This run uses the ASAP7 PDK with modified .lib files. The gates' delay, capacitance and power values were changed, so the results differ from those of the original ASAP7. The other PDK files (.lef, .gds, wire RC) are unchanged.

`src/rtl/arb_pkg.sv`:
```
// Shared types and widths for the two-source data arbiter.
// The optional beat counters are built only when ARB_CNT_EN is defined.
package arb_pkg;

    typedef enum logic [1:0] {
        IDLE = 2'd0,
        GNT0 = 2'd1,
        GNT1 = 2'd2
    } arb_state_e;

    localparam int ARB_DW = 32;
    localparam int BCNT_W = 4;
    localparam int CNT_W  = 16;

    // Beat counters stick at all-ones rather than wrapping.
    function automatic logic [CNT_W-1:0] sat_inc(input logic [CNT_W-1:0] c);
        return (&c) ? c : c + 1'b1;
    endfunction

endpackage

```
`src/rtl/arb_out_reg.sv`:
```
// Single-entry output register: loads a granted beat, drains on consumer ready.
module arb_out_reg
#(
    parameter int DW = 32
)
(
    input  logic          clk,
    input  logic          rst_n,
    input  logic          ld,
    input  logic [DW-1:0] ld_data,
    input  logic          ld_src,
    input  logic          ld_last,
    input  logic          drain,
    output logic          vld,
    output logic [DW-1:0] data,
    output logic          src,
    output logic          last
);

    // A load in the same cycle as a drain wins, giving one beat per cycle.
    always_ff @(posedge clk or negedge rst_n) begin
        if (!rst_n) begin
            vld  <= 1'b0;
            data <= '0;
            src  <= 1'b0;
            last <= 1'b0;
        end else if (ld) begin
            vld  <= 1'b1;
            data <= ld_data;
            src  <= ld_src;
            last <= ld_last;
        end else if (drain) begin
            vld  <= 1'b0;
        end
    end

endmodule

```
`src/rtl/data_arbiter.sv`:
```
// Round-robin arbiter for two valid/ready sources with bounded bursts.
// Define ARB_CNT_EN to add per-source saturating beat counters and CNT_CLR.
module data_arbiter
    import arb_pkg::*;
#(
    parameter int DW        = ARB_DW,
    parameter int BURST_MAX = 4
)
(
    input  logic          CLK,
    input  logic          RST_N,
    input  logic          REQ0_VALID,
    input  logic [DW-1:0] REQ0_DATA,
    input  logic          REQ0_LAST,
    output logic          REQ0_READY,
    input  logic          REQ1_VALID,
    input  logic [DW-1:0] REQ1_DATA,
    input  logic          REQ1_LAST,
    output logic          REQ1_READY,
    output logic          OUT_VALID,
    output logic [DW-1:0] OUT_DATA,
    output logic          OUT_SRC,
    output logic          OUT_LAST,
    input  logic          OUT_READY
`ifdef ARB_CNT_EN
    ,
    input  logic             CNT_CLR,
    output logic [CNT_W-1:0] GNT_CNT0,
    output logic [CNT_W-1:0] GNT_CNT1
`endif
);

    arb_state_e           state;
    logic                 last_gnt;
    logic [BCNT_W-1:0]    bcnt;

    logic [1:0]           req_vld;
    logic [1:0]           req_last;
    logic [1:0][DW-1:0]   req_data;
    logic [1:0]           rdy;
    logic [1:0]           acc;
    logic                 out_free;
    logic                 sel;
    logic                 ld;
    logic                 burst_end;

    assign req_vld  = {REQ1_VALID, REQ0_VALID};
    assign req_last = {REQ1_LAST,  REQ0_LAST};
    assign req_data = {REQ1_DATA,  REQ0_DATA};

    // The output slot is free when empty or being drained this cycle.
    assign out_free  = !OUT_VALID || OUT_READY;
    assign rdy[0]    = (state == GNT0) && out_free;
    assign rdy[1]    = (state == GNT1) && out_free;
    assign acc       = req_vld & rdy;
    assign sel       = (state == GNT1);
    assign ld        = |acc;
    assign burst_end = ld && (req_last[sel] || (bcnt == BCNT_W'(BURST_MAX - 1)));

    assign REQ0_READY = rdy[0];
    assign REQ1_READY = rdy[1];

    always_ff @(posedge CLK or negedge RST_N) begin
        if (!RST_N) begin
            state    <= IDLE;
            last_gnt <= 1'b1;
            bcnt     <= '0;
        end else begin
            case (state)
                IDLE: begin
                    case (req_vld)
                        2'b01:   state <= GNT0;
                        2'b10:   state <= GNT1;
                        2'b11:   state <= last_gnt ? GNT0 : GNT1;
                        default: state <= IDLE;
                    endcase
                end
                GNT0, GNT1: begin
                    // A dropped VALID holds the grant; only LAST or the burst cap end it.
                    if (burst_end) begin
                        state    <= IDLE;
                        last_gnt <= sel;
                        bcnt     <= '0;
                    end else if (ld) begin
                        bcnt     <= bcnt + 1'b1;
                    end
                end
                default: state <= IDLE;
            endcase
        end
    end

    arb_out_reg #(.DW(DW)) u_out (
        .clk     (CLK),
        .rst_n   (RST_N),
        .ld      (ld),
        .ld_data (req_data[sel]),
        .ld_src  (sel),
        .ld_last (req_last[sel]),
        .drain   (OUT_READY),
        .vld     (OUT_VALID),
        .data    (OUT_DATA),
        .src     (OUT_SRC),
        .last    (OUT_LAST)
    );

`ifdef ARB_CNT_EN
    logic [1:0][CNT_W-1:0] gnt_cnt;

    // Clear takes priority over a same-cycle increment.
    always_ff @(posedge CLK or negedge RST_N) begin
        if (!RST_N) begin
            gnt_cnt <= '0;
        end else if (CNT_CLR) begin
            gnt_cnt <= '0;
        end else begin
            for (int i = 0; i < 2; i++) begin
                if (acc[i]) gnt_cnt[i] <= sat_inc(gnt_cnt[i]);
            end
        end
    end

    assign GNT_CNT0 = gnt_cnt[0];
    assign GNT_CNT1 = gnt_cnt[1];
`endif

endmodule

```
`config.mk`:
```
export PLATFORM = asap7
export DESIGN_NAME = data_arbiter
export DESIGN_NICKNAME = d
export VERILOG_FILES = /design/src/rtl/arb_pkg.sv /design/src/rtl/arb_out_reg.sv /design/src/rtl/data_arbiter.sv
export SDC_FILE = /design/constraint.sdc
export NUM_CORES = 1
export LEC_CHECK = 0
export BC_NLDM_LIB_FILES = /design/modified/asap7sc7p5t_AO_RVT_FF_nldm_211120.lib /design/modified/asap7sc7p5t_INVBUF_RVT_FF_nldm_220122.lib /design/modified/asap7sc7p5t_OA_RVT_FF_nldm_211120.lib /design/modified/asap7sc7p5t_SIMPLE_RVT_FF_nldm_211120.lib /design/modified/asap7sc7p5t_SEQ_RVT_FF_nldm_220123.lib
export BUFFER_PORTS_ARGS = -buffer_cell BUFx2_ASAP7_75t_R
export CAP_MARGIN = 20
export CORE_MARGIN = 1
export CORE_UTILIZATION = 55
export CORNER = BC
export DETAILED_ROUTE_END_ITERATION = 6
export PLACE_DENSITY = 0.88
export SYNTH_ARGS = -nofsm -noshare
export SYNTH_HDL_FRONTEND = slang
export SYNTH_HIERARCHICAL = 1
export SYNTH_MINIMUM_KEEP_SIZE = 0
export SYNTH_SLANG_ARGS = --single-unit
export TNS_END_PERCENT = 30
```
`constraint.sdc`:
```
# times in ps, capacitances in fF
create_clock -name CLK -period 670 [get_ports CLK]
set_input_delay 100.5 -clock CLK [delete_from_list [all_inputs] [get_ports CLK]]
set_output_delay 100.5 -clock CLK [all_outputs]
set_load 2 [all_outputs]
```
`asap7_excerpts/config.mk`:
```
# From asap7/config.mk (excerpt)
# The design's config.mk overrides what is set with ?=.
export DONT_USE_CELLS          = *x1p*_ASAP7* *xp*_ASAP7*
export DONT_USE_CELLS          += SDF* ICG*
export MIN_ROUTING_LAYER       ?= M2
export MIN_CLK_ROUTING_LAYER   ?= M4
export MAX_ROUTING_LAYER       ?= M7
```
`asap7_excerpts/tech.lef`:
```
# From asap7/lef/asap7_tech_1x_201209.lef (excerpt)
LAYER M1
  TYPE ROUTING ;
  DIRECTION VERTICAL ;
  PITCH 0.036 ;
  WIDTH 0.018 ;
END M1
LAYER M2
  TYPE ROUTING ;
  DIRECTION HORIZONTAL ;
  WIDTH 0.018 ;
  PITCH 0.045 0.036 ;
END M2
LAYER M3
  TYPE ROUTING ;
  DIRECTION VERTICAL ;
  PITCH 0.036 ;
  WIDTH 0.018 ;
END M3
LAYER M4
  TYPE ROUTING ;
  DIRECTION HORIZONTAL ;
  PITCH 0.048 ;
  WIDTH 0.024 ;
END M4
LAYER M5
  TYPE ROUTING ;
  DIRECTION VERTICAL ;
  PITCH 0.048 ;
  WIDTH 0.024 ;
END M5
LAYER M6
  TYPE ROUTING ;
  DIRECTION HORIZONTAL ;
  PITCH 0.064 ;
  WIDTH 0.032 ;
END M6
LAYER M7
  TYPE ROUTING ;
  DIRECTION VERTICAL ;
  PITCH 0.064 ;
  WIDTH 0.032 ;
  TYPE ROUTING ;
  DIRECTION VERTICAL ;
END M7
# From asap7/lef/asap7sc7p5t_28_R_1x_220121a.lef (excerpt)
SITE asap7sc7p5t
  CLASS CORE ;
  SIZE 0.054 BY 0.270 ;
END asap7sc7p5t
```
`asap7_excerpts/setRC.tcl`:
```
# From asap7/setRC.tcl (excerpt)
# Resistance in kohm and capacitance in fF, per um of wire. Final timing uses extracted values instead.
set_layer_rc -layer M2 -resistance 4.62311E-02 -capacitance 1.84542E-01
set_layer_rc -layer M3 -resistance 3.63251E-02 -capacitance 1.53955E-01
set_layer_rc -layer M4 -resistance 2.03083E-02 -capacitance 1.89434E-01
set_layer_rc -layer M5 -resistance 1.93005E-02 -capacitance 1.71593E-01
set_layer_rc -layer M6 -resistance 1.18619E-02 -capacitance 1.76146E-01
set_layer_rc -layer M7 -resistance 1.25311E-02 -capacitance 1.47030E-01
set_wire_rc -signal -resistance 3.23151E-02 -capacitance 1.73323E-01
set_wire_rc -clock -resistance 5.13971E-02 -capacitance 1.44549E-01
```
`asap7_excerpts/modified/cells.lib`:
```
/* Modified .lib (not the original ASAP7 values) */
/* Excerpt of the modified library that the flow read. It holds, for a selection of cell families,
   the type with the most instances after synthesis (run 1). It also covers part of the worst setup
   path after layout (run 1). Some of that path's arcs have their delay table, with only the index
   points near the path's slews and loads. Further tables are examples, with their first few index
   points only. Units and nominal conditions, the same in each file, are given once. Everything else
   is left out. */
/* /design/modified/asap7sc7p5t_AO_RVT_FF_nldm_211120.lib (modified) */
library (asap7sc7p5t_AO_RVT_FF_nldm_211120) {
  delay_model : table_lookup;
  capacitive_load_unit (1,ff);
  leakage_power_unit : "1pW";
  time_unit : "1ps";
  voltage_unit : "1V";
  nom_voltage : 0.77;
  lu_table_template (delay_template_7x7_x1) {
    variable_1 : input_net_transition;
    variable_2 : total_output_net_capacitance;
  }
  power_lut_template (power_template_7x7_x1) {
    variable_1 : input_transition_time;
    variable_2 : total_output_net_capacitance;
  }
  cell (AO21x1_ASAP7_75t_R) {
    area : 0.08748;
    leakage_power () {
      value : 38.5471;
    }
    pin (Y) {
      direction : output;
      function : "(A1 * A2) + (B)";
      timing () {
        related_pin : "A1";
        timing_sense : positive_unate;
        timing_type : combinational;
        cell_rise (delay_template_7x7_x1) {
          index_1 ("5, 10, 20");
          index_2 ("0.72, 1.44");
          values ( \
            "18.8274, 22.3007", \
            "20.168, 23.6469", \
            "22.3876, 25.9301" \
          );
        }
      }
      internal_power () {
        related_pin : "B";
        when : "(!A1 * !A2)";
        rise_power (power_template_7x7_x1) {
          index_1 ("5, 10");
          index_2 ("0.72, 1.44, 2.88");
          values ( \
            "0.171897, 0.179984, 0.186997", \
            "0.163643, 0.170298, 0.177556" \
          );
        }
      }
    }
    pin (A1) {
      direction : input;
      capacitance : 0.638608;
      rise_capacitance : 0.638608;
      fall_capacitance : 0.629945;
    }
    pin (A2) {
      direction : input;
      capacitance : 0.653198;
      rise_capacitance : 0.653198;
      fall_capacitance : 0.653021;
    }
    pin (B) {
      direction : input;
      capacitance : 0.653497;
      rise_capacitance : 0.645623;
      fall_capacitance : 0.653497;
    }
  }
}
/* /design/modified/asap7sc7p5t_INVBUF_RVT_FF_nldm_220122.lib (modified) */
library (asap7sc7p5t_INVBUF_RVT_FF_nldm_211120) {
  lu_table_template (delay_template_7x7_x1) {
    variable_1 : input_net_transition;
    variable_2 : total_output_net_capacitance;
  }
  cell (BUFx2_ASAP7_75t_R) {
    area : 0.0729;
    leakage_power () {
      value : 87.8484;
    }
    pin (Y) {
      direction : output;
      function : "A";
      timing () {
        related_pin : "A";
        timing_sense : positive_unate;
        timing_type : combinational;
        cell_fall (delay_template_7x7_x1) {
          index_1 ("10, 20, 40");
          index_2 ("1.44, 2.88, 5.76");
          values ( \
            "27.2097, 31.2136, 38.0667", \
            "32.8671, 36.8867, 43.7446", \
            "41.4727, 45.7266, 52.8183" \
          );
        }
      }
    }
    pin (A) {
      direction : input;
      capacitance : 0.542419;
      rise_capacitance : 0.542419;
      fall_capacitance : 0.542104;
    }
  }
  cell (INVx1_ASAP7_75t_R) {
    area : 0.04374;
    leakage_power () {
      value : 32.29;
    }
    pin (Y) {
      direction : output;
      function : "!A";
      timing () {
        related_pin : "A";
        timing_sense : negative_unate;
        timing_type : combinational;
        cell_fall (delay_template_7x7_x1) {
          index_1 ("160, 320");
          index_2 ("1.44, 2.88");
          values ( \
            "30.2892, 45.0745", \
            "36.3894, 56.2265" \
          );
        }
      }
    }
    pin (A) {
      direction : input;
      capacitance : 0.731576;
      rise_capacitance : 0.731535;
      fall_capacitance : 0.731576;
    }
  }
}
/* /design/modified/asap7sc7p5t_OA_RVT_FF_nldm_211120.lib (modified) */
library (asap7sc7p5t_OA_RVT_FF_nldm_211120) {
  lu_table_template (delay_template_7x7_x1) {
    variable_1 : input_net_transition;
    variable_2 : total_output_net_capacitance;
  }
  cell (OAI21x1_ASAP7_75t_R) {
    area : 0.11664;
    leakage_power () {
      value : 76.0069;
    }
    pin (Y) {
      direction : output;
      function : "(!A1 * !A2) + (!B)";
      timing () {
        related_pin : "A1";
        timing_sense : negative_unate;
        timing_type : combinational;
        cell_rise (delay_template_7x7_x1) {
          index_1 ("5, 10, 20");
          index_2 ("0.72, 1.44, 2.88");
          values ( \
            "10.5975, 13.2607, 18.4133", \
            "12.69, 15.3114, 20.4798", \
            "16.1822, 19.4246, 24.9609" \
          );
        }
      }
    }
    pin (A1) {
      direction : input;
      capacitance : 1.38792;
      rise_capacitance : 1.38792;
      fall_capacitance : 1.37191;
    }
    pin (A2) {
      direction : input;
      capacitance : 1.20839;
      rise_capacitance : 1.20692;
      fall_capacitance : 1.20839;
    }
    pin (B) {
      direction : input;
      capacitance : 1.54436;
      rise_capacitance : 1.54366;
      fall_capacitance : 1.54436;
    }
  }
}
/* /design/modified/asap7sc7p5t_SIMPLE_RVT_FF_nldm_211120.lib (modified) */
library (asap7sc7p5t_SIMPLE_RVT_FF_nldm_250407) {
  lu_table_template (delay_template_7x7) {
    variable_1 : input_net_transition;
    variable_2 : total_output_net_capacitance;
  }
  power_lut_template (power_template_7x7) {
    variable_1 : input_transition_time;
    variable_2 : total_output_net_capacitance;
  }
  cell (AND2x2_ASAP7_75t_R) {
    area : 0.08748;
    pin (Y) {
      direction : output;
      function : "(A * B)";
      timing () {
        related_pin : "A";
        timing_sense : positive_unate;
        timing_type : combinational;
        cell_fall (delay_template_7x7) {
          index_1 ("40, 80, 160");
          index_2 ("1.44, 2.88");
          values ( \
            "50.6648, 55.426", \
            "65.7308, 70.8893", \
            "87.4723, 93.2125" \
          );
        }
      }
    }
    pin (A) {
      direction : input;
      capacitance : 0.62208;
      rise_capacitance : 0.62208;
      fall_capacitance : 0.60966;
    }
    pin (B) {
      direction : input;
      capacitance : 0.634712;
      rise_capacitance : 0.633753;
      fall_capacitance : 0.634712;
    }
  }
  cell (AND3x1_ASAP7_75t_R) {
    area : 0.08748;
    cell_leakage_power : 45.1376;
    leakage_power () {
      value : 45.1376;
    }
    pin (Y) {
      direction : output;
      function : "(A * B * C)";
      internal_power () {
        related_pin : "C";
        rise_power (power_template_7x7) {
          index_1 ("5, 10, 20");
          index_2 ("0.72, 1.44");
          values ( \
            "0.506975, 0.520743", \
            "0.492026, 0.505645", \
            "0.478156, 0.487066" \
          );
        }
      }
    }
    pin (A) {
      direction : input;
      capacitance : 0.718654;
      rise_capacitance : 0.717664;
      fall_capacitance : 0.718654;
    }
    pin (B) {
      direction : input;
      capacitance : 0.673692;
      rise_capacitance : 0.673692;
      fall_capacitance : 0.661404;
    }
    pin (C) {
      direction : input;
      capacitance : 0.709959;
      rise_capacitance : 0.709959;
      fall_capacitance : 0.696826;
    }
  }
  cell (NAND2x1_ASAP7_75t_R) {
    area : 0.08748;
    cell_leakage_power : 38.7021;
    leakage_power () {
      value : 38.7021;
    }
    pin (Y) {
      direction : output;
      function : "(!A) + (!B)";
      timing () {
        related_pin : "B";
        timing_sense : negative_unate;
        timing_type : combinational;
        cell_rise (delay_template_7x7) {
          index_1 ("80, 160, 320");
          index_2 ("5.76, 11.52, 23.04");
          values ( \
            "51.2563, 73.2826, 110.083", \
            "69.6314, 98.7335, 143.353", \
            "96.626, 135.342, 194.036" \
          );
        }
      }
    }
    pin (A) {
      direction : input;
      capacitance : 1.40267;
      rise_capacitance : 1.40267;
      fall_capacitance : 1.3589;
    }
    pin (B) {
      direction : input;
      capacitance : 1.40471;
      rise_capacitance : 1.40262;
      fall_capacitance : 1.40471;
    }
  }
  cell (NOR2x1_ASAP7_75t_R) {
    area : 0.08748;
    cell_leakage_power : 38.5332;
    leakage_power () {
      value : 38.5332;
    }
    pin (Y) {
      direction : output;
      function : "(!A * !B)";
      timing () {
        related_pin : "A";
        timing_sense : negative_unate;
        timing_type : combinational;
        cell_rise (delay_template_7x7) {
          index_1 ("5, 10");
          index_2 ("0.72, 1.44");
          values ( \
            "10.4339, 13.3389", \
            "12.3081, 15.3058" \
          );
        }
      }
    }
    pin (A) {
      direction : input;
      capacitance : 1.11123;
      rise_capacitance : 1.07381;
      fall_capacitance : 1.11123;
    }
    pin (B) {
      direction : input;
      capacitance : 1.12627;
      rise_capacitance : 1.12627;
      fall_capacitance : 1.12427;
    }
  }
  cell (OR3x1_ASAP7_75t_R) {
    area : 0.08748;
    cell_leakage_power : 68.4383;
    leakage_power () {
      value : 68.4383;
    }
    pin (Y) {
      direction : output;
      function : "(A) + (B) + (C)";
      timing () {
        related_pin : "A";
        timing_sense : positive_unate;
        timing_type : combinational;
        cell_rise (delay_template_7x7) {
          index_1 ("5, 10");
          index_2 ("0.72, 1.44, 2.88");
          values ( \
            "13.8799, 16.7719, 22.1925", \
            "15.8352, 18.7308, 24.1618" \
          );
        }
      }
    }
    pin (A) {
      direction : input;
      capacitance : 0.627547;
      rise_capacitance : 0.627547;
      fall_capacitance : 0.626368;
    }
    pin (B) {
      direction : input;
      capacitance : 0.58866;
      rise_capacitance : 0.577402;
      fall_capacitance : 0.58866;
    }
    pin (C) {
      direction : input;
      capacitance : 0.620417;
      rise_capacitance : 0.607836;
      fall_capacitance : 0.620417;
    }
  }
  cell (TIEHIx1_ASAP7_75t_R) {
    area : 0.04374;
    cell_leakage_power : 0.743768;
    leakage_power () {
      value : 0.743768;
    }
    pin (H) {
      direction : output;
      function : "1";
    }
  }
}
/* /design/modified/asap7sc7p5t_SEQ_RVT_FF_nldm_220123.lib (modified) */
library (asap7sc7p5t_SEQ_RVT_FF_nldm_220123) {
  lu_table_template (delay_template_7x7) {
    variable_1 : input_net_transition;
    variable_2 : total_output_net_capacitance;
  }
  power_lut_template (passive_power_template_7x1) {
    variable_1 : input_transition_time;
  }
  cell (DFFASRHQNx1_ASAP7_75t_R) {
    area : 0.37908;
    leakage_power () {
      value : 186.858;
    }
    pin (QN) {
      direction : output;
      function : "IQN";
      timing () {
        related_pin : "CLK";
        timing_sense : non_unate;
        timing_type : rising_edge;
        cell_fall (delay_template_7x7) {
          index_1 ("40, 80, 160");
          index_2 ("23.04, 46.08");
          values ( \
            "117.889, 176.304", \
            "123.928, 182.31", \
            "131.728, 190.194" \
          );
        }
      }
    }
    pin (CLK) {
      direction : input;
      capacitance : 0.543404;
      rise_capacitance : 0.543404;
      fall_capacitance : 0.543195;
      internal_power () {
        when : "(!D * !RESETN * !SETN * !QN)";
        rise_power (passive_power_template_7x1) {
          index_1 ("5, 10");
          values ( \
            "0.41478, 0.408778" \
          );
        }
      }
    }
    pin (D) {
      direction : input;
      capacitance : 0.673303;
      rise_capacitance : 0.673303;
      fall_capacitance : 0.670152;
    }
    pin (RESETN) {
      direction : input;
      capacitance : 0.867142;
      rise_capacitance : 0.867142;
      fall_capacitance : 0.864327;
    }
    pin (SETN) {
      direction : input;
      capacitance : 1.25762;
      rise_capacitance : 1.25508;
      fall_capacitance : 1.25762;
    }
    ff (IQN,IQNN) {
      clear : "!SETN";
      clocked_on : "CLK";
      next_state : "!D";
      preset : "!RESETN";
    }
  }
}
```
(results with the modified .lib)
**The excerpt's cells in the synthesized netlist (run 1)**

Cells by type:

| library cell | count | area of all instances (um^2) |
|---|---|---|
| INVx1 | 44 | 1.925 |
| DFFASRHQNx1 | 42 | 15.921 |
| AND3x1 | 37 | 3.237 |
| AO21x1 | 37 | 3.237 |
| AND2x2 | 34 | 2.974 |
| BUFx2 | 9 | 0.656 |
| OAI21x1 | 5 | 0.583 |
| NOR2x1 | 3 | 0.262 |
| NAND2x1 | 2 | 0.175 |
| TIEHIx1 | 2 | 0.087 |
| OR3x1 | 1 | 0.087 |
| types not in the excerpt (13) | 57 | 7.042 |
| total | 273 | 36.188 |

**Cell delays on the worst setup path of the routed design (run 1)**

Loads are pin plus wire capacitance. Wire resistance can move a delay away from a plain table lookup.

- Kind: register to output
- Clock arrival at the launching flip-flop: 74.4 ps

Arc by arc:

| library cell | timing arc | transitions | input wire delay (ps) | slew at the input (ps) | output load (fF) | cell delay (ps) | arrival at the output (ps) |
|---|---|---|---|---|---|---|---|
| DFFASRHQNx1 | CLK to QN | rise to fall | 0.0 | 50.5 | 32.10 | 138.4 | 212.9 |
| NAND2x1 | B to Y | fall to rise | 8.8 | 194.9 | 18.13 | 132.8 | 354.5 |
| INVx1 | A to Y | rise to fall | 1.2 | 183.4 | 2.12 | 38.4 | 394.1 |
| AND2x2 | A to Y | fall to fall | 0.1 | 58.7 | 0.75 | 55.3 | 449.5 |
| BUFx2 | A to Y | fall to fall | 0.1 | 14.9 | 2.28 | 32.2 | 481.8 |

- Arrival: 482.0 ps
- Required time: 569.5 ps
- Path slack: 87.5 ps

(results with the modified .lib)
==> results.md, run 1 <==
* Via count at 2930
* Switching Share at 0.329
* DP Worst Slack at roughly 160 ps
* Filler cells at around 350
* CTS tree: done
* Status: finished clean
* FP Rows at 29
* Mapped Cells at around 270
* GRT Total Usage at 0.0960
* RSZ-0062 raised after global routing: no
* Slew Viols, Final at 0
* CTS Buf Count at 5
* Pwr per Cell Area at between 10000 and 15000 nW/um2
* Largest net degree at the start of global routing at 45
* Layout cell share with drive strength beyond 1 at 0.466
* Pint at 445 uW
* # clock sinks at 42
* Top-Level Pins at roughly 110
* Die Area at 102 um2
* Synthesized area at 36.2 um2
* Setup TNS at 0 ps
* WL per Instance at around 1.7 um
* Total congestion overflow at 0
* Fmax at roughly 1700 MHz
* Number of global-route vias before repair at ~2800
* Post-layout nets at a little under 500
* Fin. Hold Viols at 0
* Routed wl M3 at between 300 and 400 um
* Post-DRT Antenna Nets at 0
* Area taken by multi-input logic gates at around 16 um2
* Worst slew margin at 0.278
* Hold_buf cts at 0
* Worst Path Max Fanout at 38
* Setup ws final at 87.5 ps
* Initial Util at 0.574
* First-pass detailed-route iteration total at 3
* Sequential share of the synthesized area at 0.440
* Clock-pin slew of the registers on the worst-case setup and hold paths at just over 50 ps
* Critical path startpoint category: flop
* DR vias/cell at about 6.2
* Avg Inst Size Synth at 0.133 um2
* Setup Fix Bufs, Post-CTS at 0
* Post-layout min period at ~600 ps
* Global-route wire length before repair at roughly 1200 um
* Arr. time, crit path at 482 ps
* Final WL at 795 um
* Die Span X at between 10 and 15 um
* Peak supply drop at roughly 3500 uV
* Iter 0 DRT Violations at approximately 130
* YS warnings at 33
* Routed wl M4 at between 100 and 150 um
* Port bufs at approximately 110
* Switch Pwr at around 220 uW
* MaxCap Viol Count at 0
* Critical path endpoint category: output pin
* Max stage delay cell, worst path: DFFASRHQNx1
* Min-delay worst type: input port to flop
* Area grow syn2layout at 26.4%
* Worst Path Required at ~570 ps
* # setup viols final at 0
* Clock Path Buffers at 2
* Clock Latency Late Sink at between 70 and 80 ps
* Global placer's final weighted congestion at 0.536
* Antenna Cells at 0
* Combinational power share at 0.586
* Clock share of power at 0.083
* Part of the power in registers at 0.330
* Drt drc at 0
* Crit Path Class: flop to output pin
* Yosys cell types at 24
* Post-CTS sizing at 0
* Placeable Area at approximately 63 um2
* Reg area at ~16 um2
* Final period util at 0.869
* Die H at 10.1 um
* Dpl hpwl at about 600 um
* Slowest Stage Delay on Critical Path at 138 ps
* Wl on M2 at 251 um
* Worst slew pin tran at approximately 230 ps
* #FFs+latches synth at 42
* Critical-path cell list: NAND2x1, INVx1, AND2x2, BUFx2
* Max Clock Skew at ~7 ps
* Leak pwr at 0.0176 uW
* H-tree depth at 2
* Clock root buffer: BUFx2
-- layer usage --
layer / GRT usage / share of wire
M2: 0.197 / 0.32
M3: 0.192 / 0.47
M4: 0.0410 / 0.14
M5: 0.0418 / 0.079
M6: 0 / 0
M7: 0 / 0
-- per-stage QoR --
step	cells	instance area, um2	hold slack, ps	power, uW	util
after floorplan	313	37.9	43.9	555	-
after global placement	462	45.1	45.3	605	0.717
after detailed placement	462	45.1	47.2	610	0.717
after CTS	470	45.8	36.3	663	0.726
after global routing	470	45.8	34.6	683	0.726
final	470	45.8	38.0	664	0.726
-- cell families after synthesis --
kind of cell / after synthesis / share of synthesized area
DFF: 42 / 0.440
AOI/OAI and AO/OA: 83 / 0.227
buffers and inverters: 65 / 0.128
and+or+nand+nor: 81 / 0.202
other: 2 / 0.00242
-- sequential cells by signal, indices dropped and copies added, names as in the netlist --
signal and cells:
u_out/data 32, u_out/vld 1, state 2, bcnt 4, last_gnt 1, u_out/last 1, u_out/src 1
-- final timing paths --
path,slack [ps],to,from,cells past startpoint
setup reg to reg,140,u_out/data[8],state[0],5
min in group asynchronous,76,u_out/data[14],RST_N,2
hold / removal,38,u_out/vld,OUT_READY,2
hold reg to reg,46,u_out/vld,u_out/vld,1
max in group asynchronous,510,last_gnt,RST_N,2
setup / recovery,87,REQ1_READY,state[0],4
-- cell usage in the layout (no fill, tap or decap), drive strengths merged --
cell type / netlist / layout
AND2: 38 / 38
AND3: 37 / 37
AO21: 67 / 67
AO32: 5 / 5
AOI21: 2 / 2
AOI211: 1 / 1
BUF: 18 / 116
DFFASRHQN: 42 / 42
INV: 47 / 48
NAND2: 2 / 2
NOR2: 3 / 3
OA21: 1 / 1
OA211: 2 / 2
OAI21: 5 / 5
OR3: 1 / 1
TIEHI: 2 / 42
-- cell usage after synthesis --
library cell	n	share of area
BUFx4f	3	0.0097
INVx3	1	0.0020
OA211x2	2	0.0064
INVx4	2	0.0048
BUFx6f	1	0.0040
AOI21x1	2	0.0064
AND2x2	34	0.082
BUFx2	9	0.018
TIEHIx1	2	0.0024
AND3x1	37	0.089
AO32x2	1	0.0036
AND2x4	4	0.016
OAI21x1	5	0.016
OR3x1	1	0.0024
AO32x1	4	0.013
AOI211x1	1	0.0048
DFFASRHQNx1	42	0.44
BUFx12f	5	0.036
NOR2x1	3	0.0073
NAND2x1	2	0.0048
AO21x2	30	0.085
OA21x2	1	0.0028
INVx1	44	0.053
AO21x1	37	0.089
-- power by group through the flow --
stage          Combinational (uW)  Sequential [uW]  Clock, uW
2_1_floorplan                 348              207          0
3_3_place_gp                  384              221          0
3_5_place_dp                  387              223          0
4_1_cts                       388              219       55.7
5_1_grt                       403              222       58.4
6_report                      389              219       55.3
-- worst max-delay path, delay by kind of cell (launching register included) --
family	cells	cell delay, ps
and+or+nand+nor	2	188
DFF	1	138
buffers and inverters	2	71
-- final cells by class --
class                   count  area share
inverters                  47      0.0475
repair buffers            109       0.174
multi-input cells         164       0.340
clock inverters             1     0.00127
clock buffers               7      0.0121
well taps                  58      0.0370
flip-flops and latches     42       0.348
tie cells                  42      0.0402
No activity file was read; power rests on OpenSTA's default activity.
==> inputs of run 2 (changes only) <==
--- a/config.mk
+++ b/config.mk
@@ -6,13 +6,13 @@
 export NUM_CORES = 1
 export LEC_CHECK = 0
 export BC_NLDM_LIB_FILES = /design/modified/asap7sc7p5t_AO_RVT_FF_nldm_211120.lib /design/modified/asap7sc7p5t_INVBUF_RVT_FF_nldm_220122.lib /design/modified/asap7sc7p5t_OA_RVT_FF_nldm_211120.lib /design/modified/asap7sc7p5t_SIMPLE_RVT_FF_nldm_211120.lib /design/modified/asap7sc7p5t_SEQ_RVT_FF_nldm_220123.lib
-export BUFFER_PORTS_ARGS = -buffer_cell BUFx2_ASAP7_75t_R
 export CAP_MARGIN = 20
 export CORE_MARGIN = 1
-export CORE_UTILIZATION = 55
+export CORE_UTILIZATION = 60
 export CORNER = BC
 export DETAILED_ROUTE_END_ITERATION = 6
-export PLACE_DENSITY = 0.88
+export DONT_BUFFER_PORTS = 1
+export PLACE_DENSITY = 0.78
 export SYNTH_ARGS = -nofsm -noshare
 export SYNTH_HDL_FRONTEND = slang
 export SYNTH_HIERARCHICAL = 1
(results with the modified .lib)
==> results.md, run 2 (same netlist as run 1, synthesis figures left out) <==
* Placeable Area at 58.4 um2
* WL per Instance at between 2 and 2.5 um
* Max Clock Skew at ~5.5 ps
* Commonest non-fill, non-tap cell in the layout: INVx1
* Slew Viols, Final at 0
* Post-layout nets at around 370
* Slowest Stage Delay on Critical Path at approximately 170 ps
* Via count at ~2400
* Clock-pin slew of the registers on the worst-case setup and hold paths at slightly above 50 ps
* Die Area at about 95 um2
* Final period util at 0.909
* Dpl hpwl at around 520 um
* Leak pwr at about 0.013 uW
* Peak supply drop at roughly 2700 uV
* Switching Share at 0.347
* Antenna Cells at 0
* Clock Path Buffers at 2
* MaxCap Viol Count at 0
* Hold_buf cts at 1
* Initial Util at 0.620
* Setup Fix Bufs, Post-CTS at 0
* Post-DRT Antenna Nets at 0
* Worst slew margin at 0.223
* Largest net degree at the start of global routing at 45
* RSZ-0062 raised after global routing: no
* Setup ws final at 60.9 ps
* CTS tree: done
* Global placer's final weighted congestion at 0.536
* Min-delay worst type: input port to flop
* Fmax at approximately 1600 MHz
* Worst Path Max Fanout at 38
* Worst slew pin tran at 249 ps
* Critical path endpoint category: output pin
* Critical-path cell list: NAND2x1, INVx1, AND2x2
* Total congestion overflow at 0
* Setup TNS at 0 ps
* Crit Path Class: flop to output pin
* Pint at around 390 uW
* Post-layout min period at roughly 610 ps
* Die Span X at around 9.8 um
* Layout cell share with drive strength beyond 1 at 0.276
* Die H at ~10 um
* Area grow syn2layout at 4.35%
* Arr. time, crit path at 509 ps
* Pwr per Cell Area at around 16000 nW/um2
* Combinational power share at 0.542
* # clock sinks at 42
* CP top delay family: simple AND/OR/NAND/NOR gates
* Global-route wire length before repair at 1110 um
* FP Rows at 28
* Clock share of power at 0.091
* Switch Pwr at 207 uW
* DR vias/cell at approximately 6.7
* Post-CTS sizing at 0
* Flip-flop count of the largest register after layout at 32
* Hold slack at ~12 ps
* Max stage delay cell, worst path: NAND2x1
* Final WL at 721 um
* Worst Path Required at 570 ps
* Utilization after layout at 0.647
* Top-Level Pins at ~110
* Part of the power in registers at 0.367
* Critical path startpoint category: flop
* Port bufs at 0
* Iter 0 DRT Violations at between 40 and 50
* DP Worst Slack at roughly 160 ps
* H-tree depth at 2
* GRT Total Usage at 0.0914
* # setup viols final at 0
* Most frequent cells in the layout: INVx1 (44), DFFASRHQNx1 (42), TIEHIx1 (42)
* Drt drc at 0
* Clock root buffer: BUFx2
* Buf/Inv on CP at 1
* Regs by FF count: u_out/data x32, bcnt x4, state x2
* Status: finished clean
* Largest register by flop count: u_out/data
* Fin. Hold Viols at 0
* Number of global-route vias before repair at around 2300
* First-pass detailed-route iteration total at 2
* CTS Buf Count at 5
* Clock Latency Late Sink at roughly 75 ps
[run 2: changes by cell type in the layout (fill, tap and decap cells not counted)]
cell	delta
INVx3	+1
BUFx3	-2
BUFx4f	-1
BUFx2	-105
INVx2	-1
[run 2: stage by stage]
step	total power [uW]	cell area (um2)	instances
after floorplan	555	37.9	313
after global placement	538	37.1	351
after detailed placement	542	37.1	351
after CTS	597	37.8	360
after global routing	614	37.8	360
final	597	37.8	360
[run 2: cell type report]
class,instances,area [um2]
Clock buffer,7,0.510
Clock inverter,1,0.0729
Fill cell,349,20.6
Inverter,47,2.17
Multi-Input combinational cell,164,15.5
Sequential cell,42,15.9
Tap cell,56,1.63
Tie cell,42,1.84
Timing Repair Buffer,1,0.0729
[run 2: power groups by stage]
stage                     Combinational (uW)  Sequential (uW)  Clock, uW
after floorplan                          348              207          0
after global placement                   317              221          0
after detailed placement                 320              222          0
after CTS                                323              219       54.5
after global routing                     336              222       56.7
final                                    324              219       54.2
[run 2: worst paths after layout]
kind	endpoint	cells after the start	slack, ps	start
worst max-delay path	REQ1_READY	3	61	state[0]
worst min-delay path	u_out/vld	1	12	OUT_READY
worst max register to register	u_out/data[28]	5	144	state[0]
worst min register to register	u_out/vld	1	45	u_out/vld
max in group asynchronous	last_gnt	1	502	RST_N
min in group asynchronous	u_out/data[24]	1	85	RST_N
[run 2: routing by layer]
layer  up-vias  GRT usage  routed length [um]
M1         903          -                   -
M2        1264      0.186                 248
M3         182      0.178                 333
M4          68     0.0388                  78
M5           0     0.0493                  61
M6           0          0                   0
M7           -          0                   0
==> inputs of run 3 (changes only) <==
--- a/config.mk
+++ b/config.mk
@@ -8,7 +8,7 @@
 export BC_NLDM_LIB_FILES = /design/modified/asap7sc7p5t_AO_RVT_FF_nldm_211120.lib /design/modified/asap7sc7p5t_INVBUF_RVT_FF_nldm_220122.lib /design/modified/asap7sc7p5t_OA_RVT_FF_nldm_211120.lib /design/modified/asap7sc7p5t_SIMPLE_RVT_FF_nldm_211120.lib /design/modified/asap7sc7p5t_SEQ_RVT_FF_nldm_220123.lib
 export CAP_MARGIN = 20
 export CORE_MARGIN = 1
-export CORE_UTILIZATION = 60
+export CORE_UTILIZATION = 57
 export CORNER = BC
 export DETAILED_ROUTE_END_ITERATION = 6
 export DONT_BUFFER_PORTS = 1
==> constraint.sdc (replaced) <==
# times in ps, capacitances in fF
create_clock -name CLK -period 540 [get_ports CLK]
set_input_delay 81 -clock CLK [delete_from_list [all_inputs] [get_ports CLK]]
set_output_delay 81 -clock CLK [all_outputs]
set_load 2 [all_outputs]
(results with the modified .lib)
==> results.md, run 3 (same netlist as run 1, synthesis figures left out) <==
* Max Clock Skew at about 7.0 ps
* First-pass detailed-route iteration total at 4
* Worst r2r dst: u_out/data[28]
* WL per Instance at between 1.5 and 2 um
* Pwr per Cell Area at between 15000 and 20000 nW/um2
* Largest register by flop count: u_out/data
* Worst slew margin at 0.194
* # setup viols final at 0
* Fin. Hold Viols at 0
* Setup TNS at 0 ps
* Regs by FF count: u_out/data x32, bcnt x4, state x2
* Inst Count DP at about 360
* Hold Crit Start: OUT_READY
* Crit Path Class: flop to output pin
* Hold depth at 2
* MaxCap Viol Count at 0
* Port bufs at 0
* DR vias/cell at 6.58
* Iter 0 DRT Violations at between 40 and 50
* Status: finished clean
* Clock-pin slew of the registers on the worst-case setup and hold paths at ~53 ps
* Placeable Area at just over 60 um2
* Die Span X at 9.97 um
* Area grow syn2layout at 5.76%
* Number of global-route vias before repair at 2282
* Clock Path Buffers at 2
* Flip-flop count of the largest register after layout at 32
* Die Area at slightly below 100 um2
* Most frequent cells in the layout: INVx1 (44), DFFASRHQNx1 (42), TIEHIx1 (42)
* Dpl hpwl at roughly 520 um
* Worst Path Max Fanout at 37
* Final period util at 0.872
* H-tree depth at 2
* Antenna Cells at 0
* Global-route wire length before repair at about 1100 um
* Utilization after layout at 0.616
* Worst slew pin tran at approximately 260 ps
* Post-layout min period at between 400 and 500 ps
* # clock sinks at 42
* R2r worst-path depth at 5
* DP Area at between 30 and 40 um2
* Global placer's final weighted congestion at around 0.52
* Initial Util at 0.582
* Post-layout nets at 380
* Critical path endpoint category: output pin
* Leak pwr at between 0.01 and 0.015 uW
* FF-to-FF setup slack at roughly 91 ps
* RSZ-0062 raised after global routing: no
* Layout cell share with drive strength beyond 1 at 0.290
* Clock root buffer: BUFx2
* Final WL at about 710 um
* Top-Level Pins at around 110
* Die H at ~10 um
* GRT Total Usage at 0.0852
* Worst Path Required at about 460 ps
* Total congestion overflow at 0
* Peak supply drop at around 4400 uV
* Post-DRT Antenna Nets at 0
* Via count at about 2400
* Fmax at roughly 2100 MHz
* Slew Viols, Final at 0
* FP Rows at 29
* Total chip power at 736 uW
* Clock Latency Late Sink at ~76 ps
* Largest net degree at the start of global routing at 43
* Critical path startpoint category: flop
* Final Instance Area at ~38 um2
* CTS tree: done
* Post-CTS sizing at 0
* Non-Filler Instances at between 300 and 400
* Arr. time, crit path at about 400 ps
* FF-to-FF Start: state[0]
* Commonest non-fill, non-tap cell in the layout: INVx1
* Min-delay worst type: input port to flop
* Drt drc at 0
* Hold Path Sink: u_out/vld
* CTS Buf Count at 5
==> run 3: changes by cell type in the layout (fill, tap and decap cells not counted), sizes merged <==
| cell | previous run | this run |
|---|---|---|
| BUF | 8 | 12 |
| INV | 48 | 50 |
==> run 3: power breakdown <==
part	switching (uW)	total (uW)	leakage, uW	internal, uW
combinational	186	406	0.00819	220
clock	40.8	65.3	0.000333	24.5
sequential	32.0	264	0.00462	232
==> run 3: stage by stage <==
stage	hold WS, ps	worst slack [ps]
after floorplan	43.9	224
after global placement	45.0	111
after detailed placement	45.5	101
after CTS	1.40	69.7
after global routing	9.04	52.9
final	13.8	68.9
==> run 3: what timing repair did <==
item	4_1_cts	5_1_grt
setup endpoints to repair	0	0
hold buffers	2	2
setup buffers	0	0
hold endpoints to repair	43	2
==> run 3: final cells by class <==
type                            count  area, um2
Inverter                           47       2.17
Tie cell                           42       1.84
Clock buffer                        5      0.365
Timing Repair Buffer                7      0.554
Tap cell                           58       1.69
Clock inverter                      3      0.190
Fill cell                         374       23.9
Sequential cell                    42       15.9
Multi-Input combinational cell    164       15.5
==> run 3: worst max-delay path by stage <==
stage              from             end  slack [ps]  cells past startpoint
6_report       state[1]      REQ1_READY          69                      4
5_1_grt        state[1]      REQ1_READY          53                      4
4_1_cts        state[1]      REQ1_READY          70                      4
3_5_place_dp   state[0]  u_out/data[21]         101                      5
3_3_place_gp   state[0]  u_out/data[23]         111                      5
2_1_floorplan  state[1]   u_out/data[0]         224                      8
==> run 3: routing by layer <==
metal	track usage	routed length, um	share of wire	up-vias
M7	0	0	0	-
M6	0	0	0	0
M5	0.0390	57	0.080	0
M4	0.0509	99	0.14	62
M3	0.158	315	0.44	197
M2	0.174	237	0.33	1248
M1	-	-	-	915
==> run 3: critical path: stages, from the launching register on <==
cell,delay (ps)
DFFASRHQNx1,72
INVx4,50
NAND2x1,91
INVx1,35
AND2x2,58
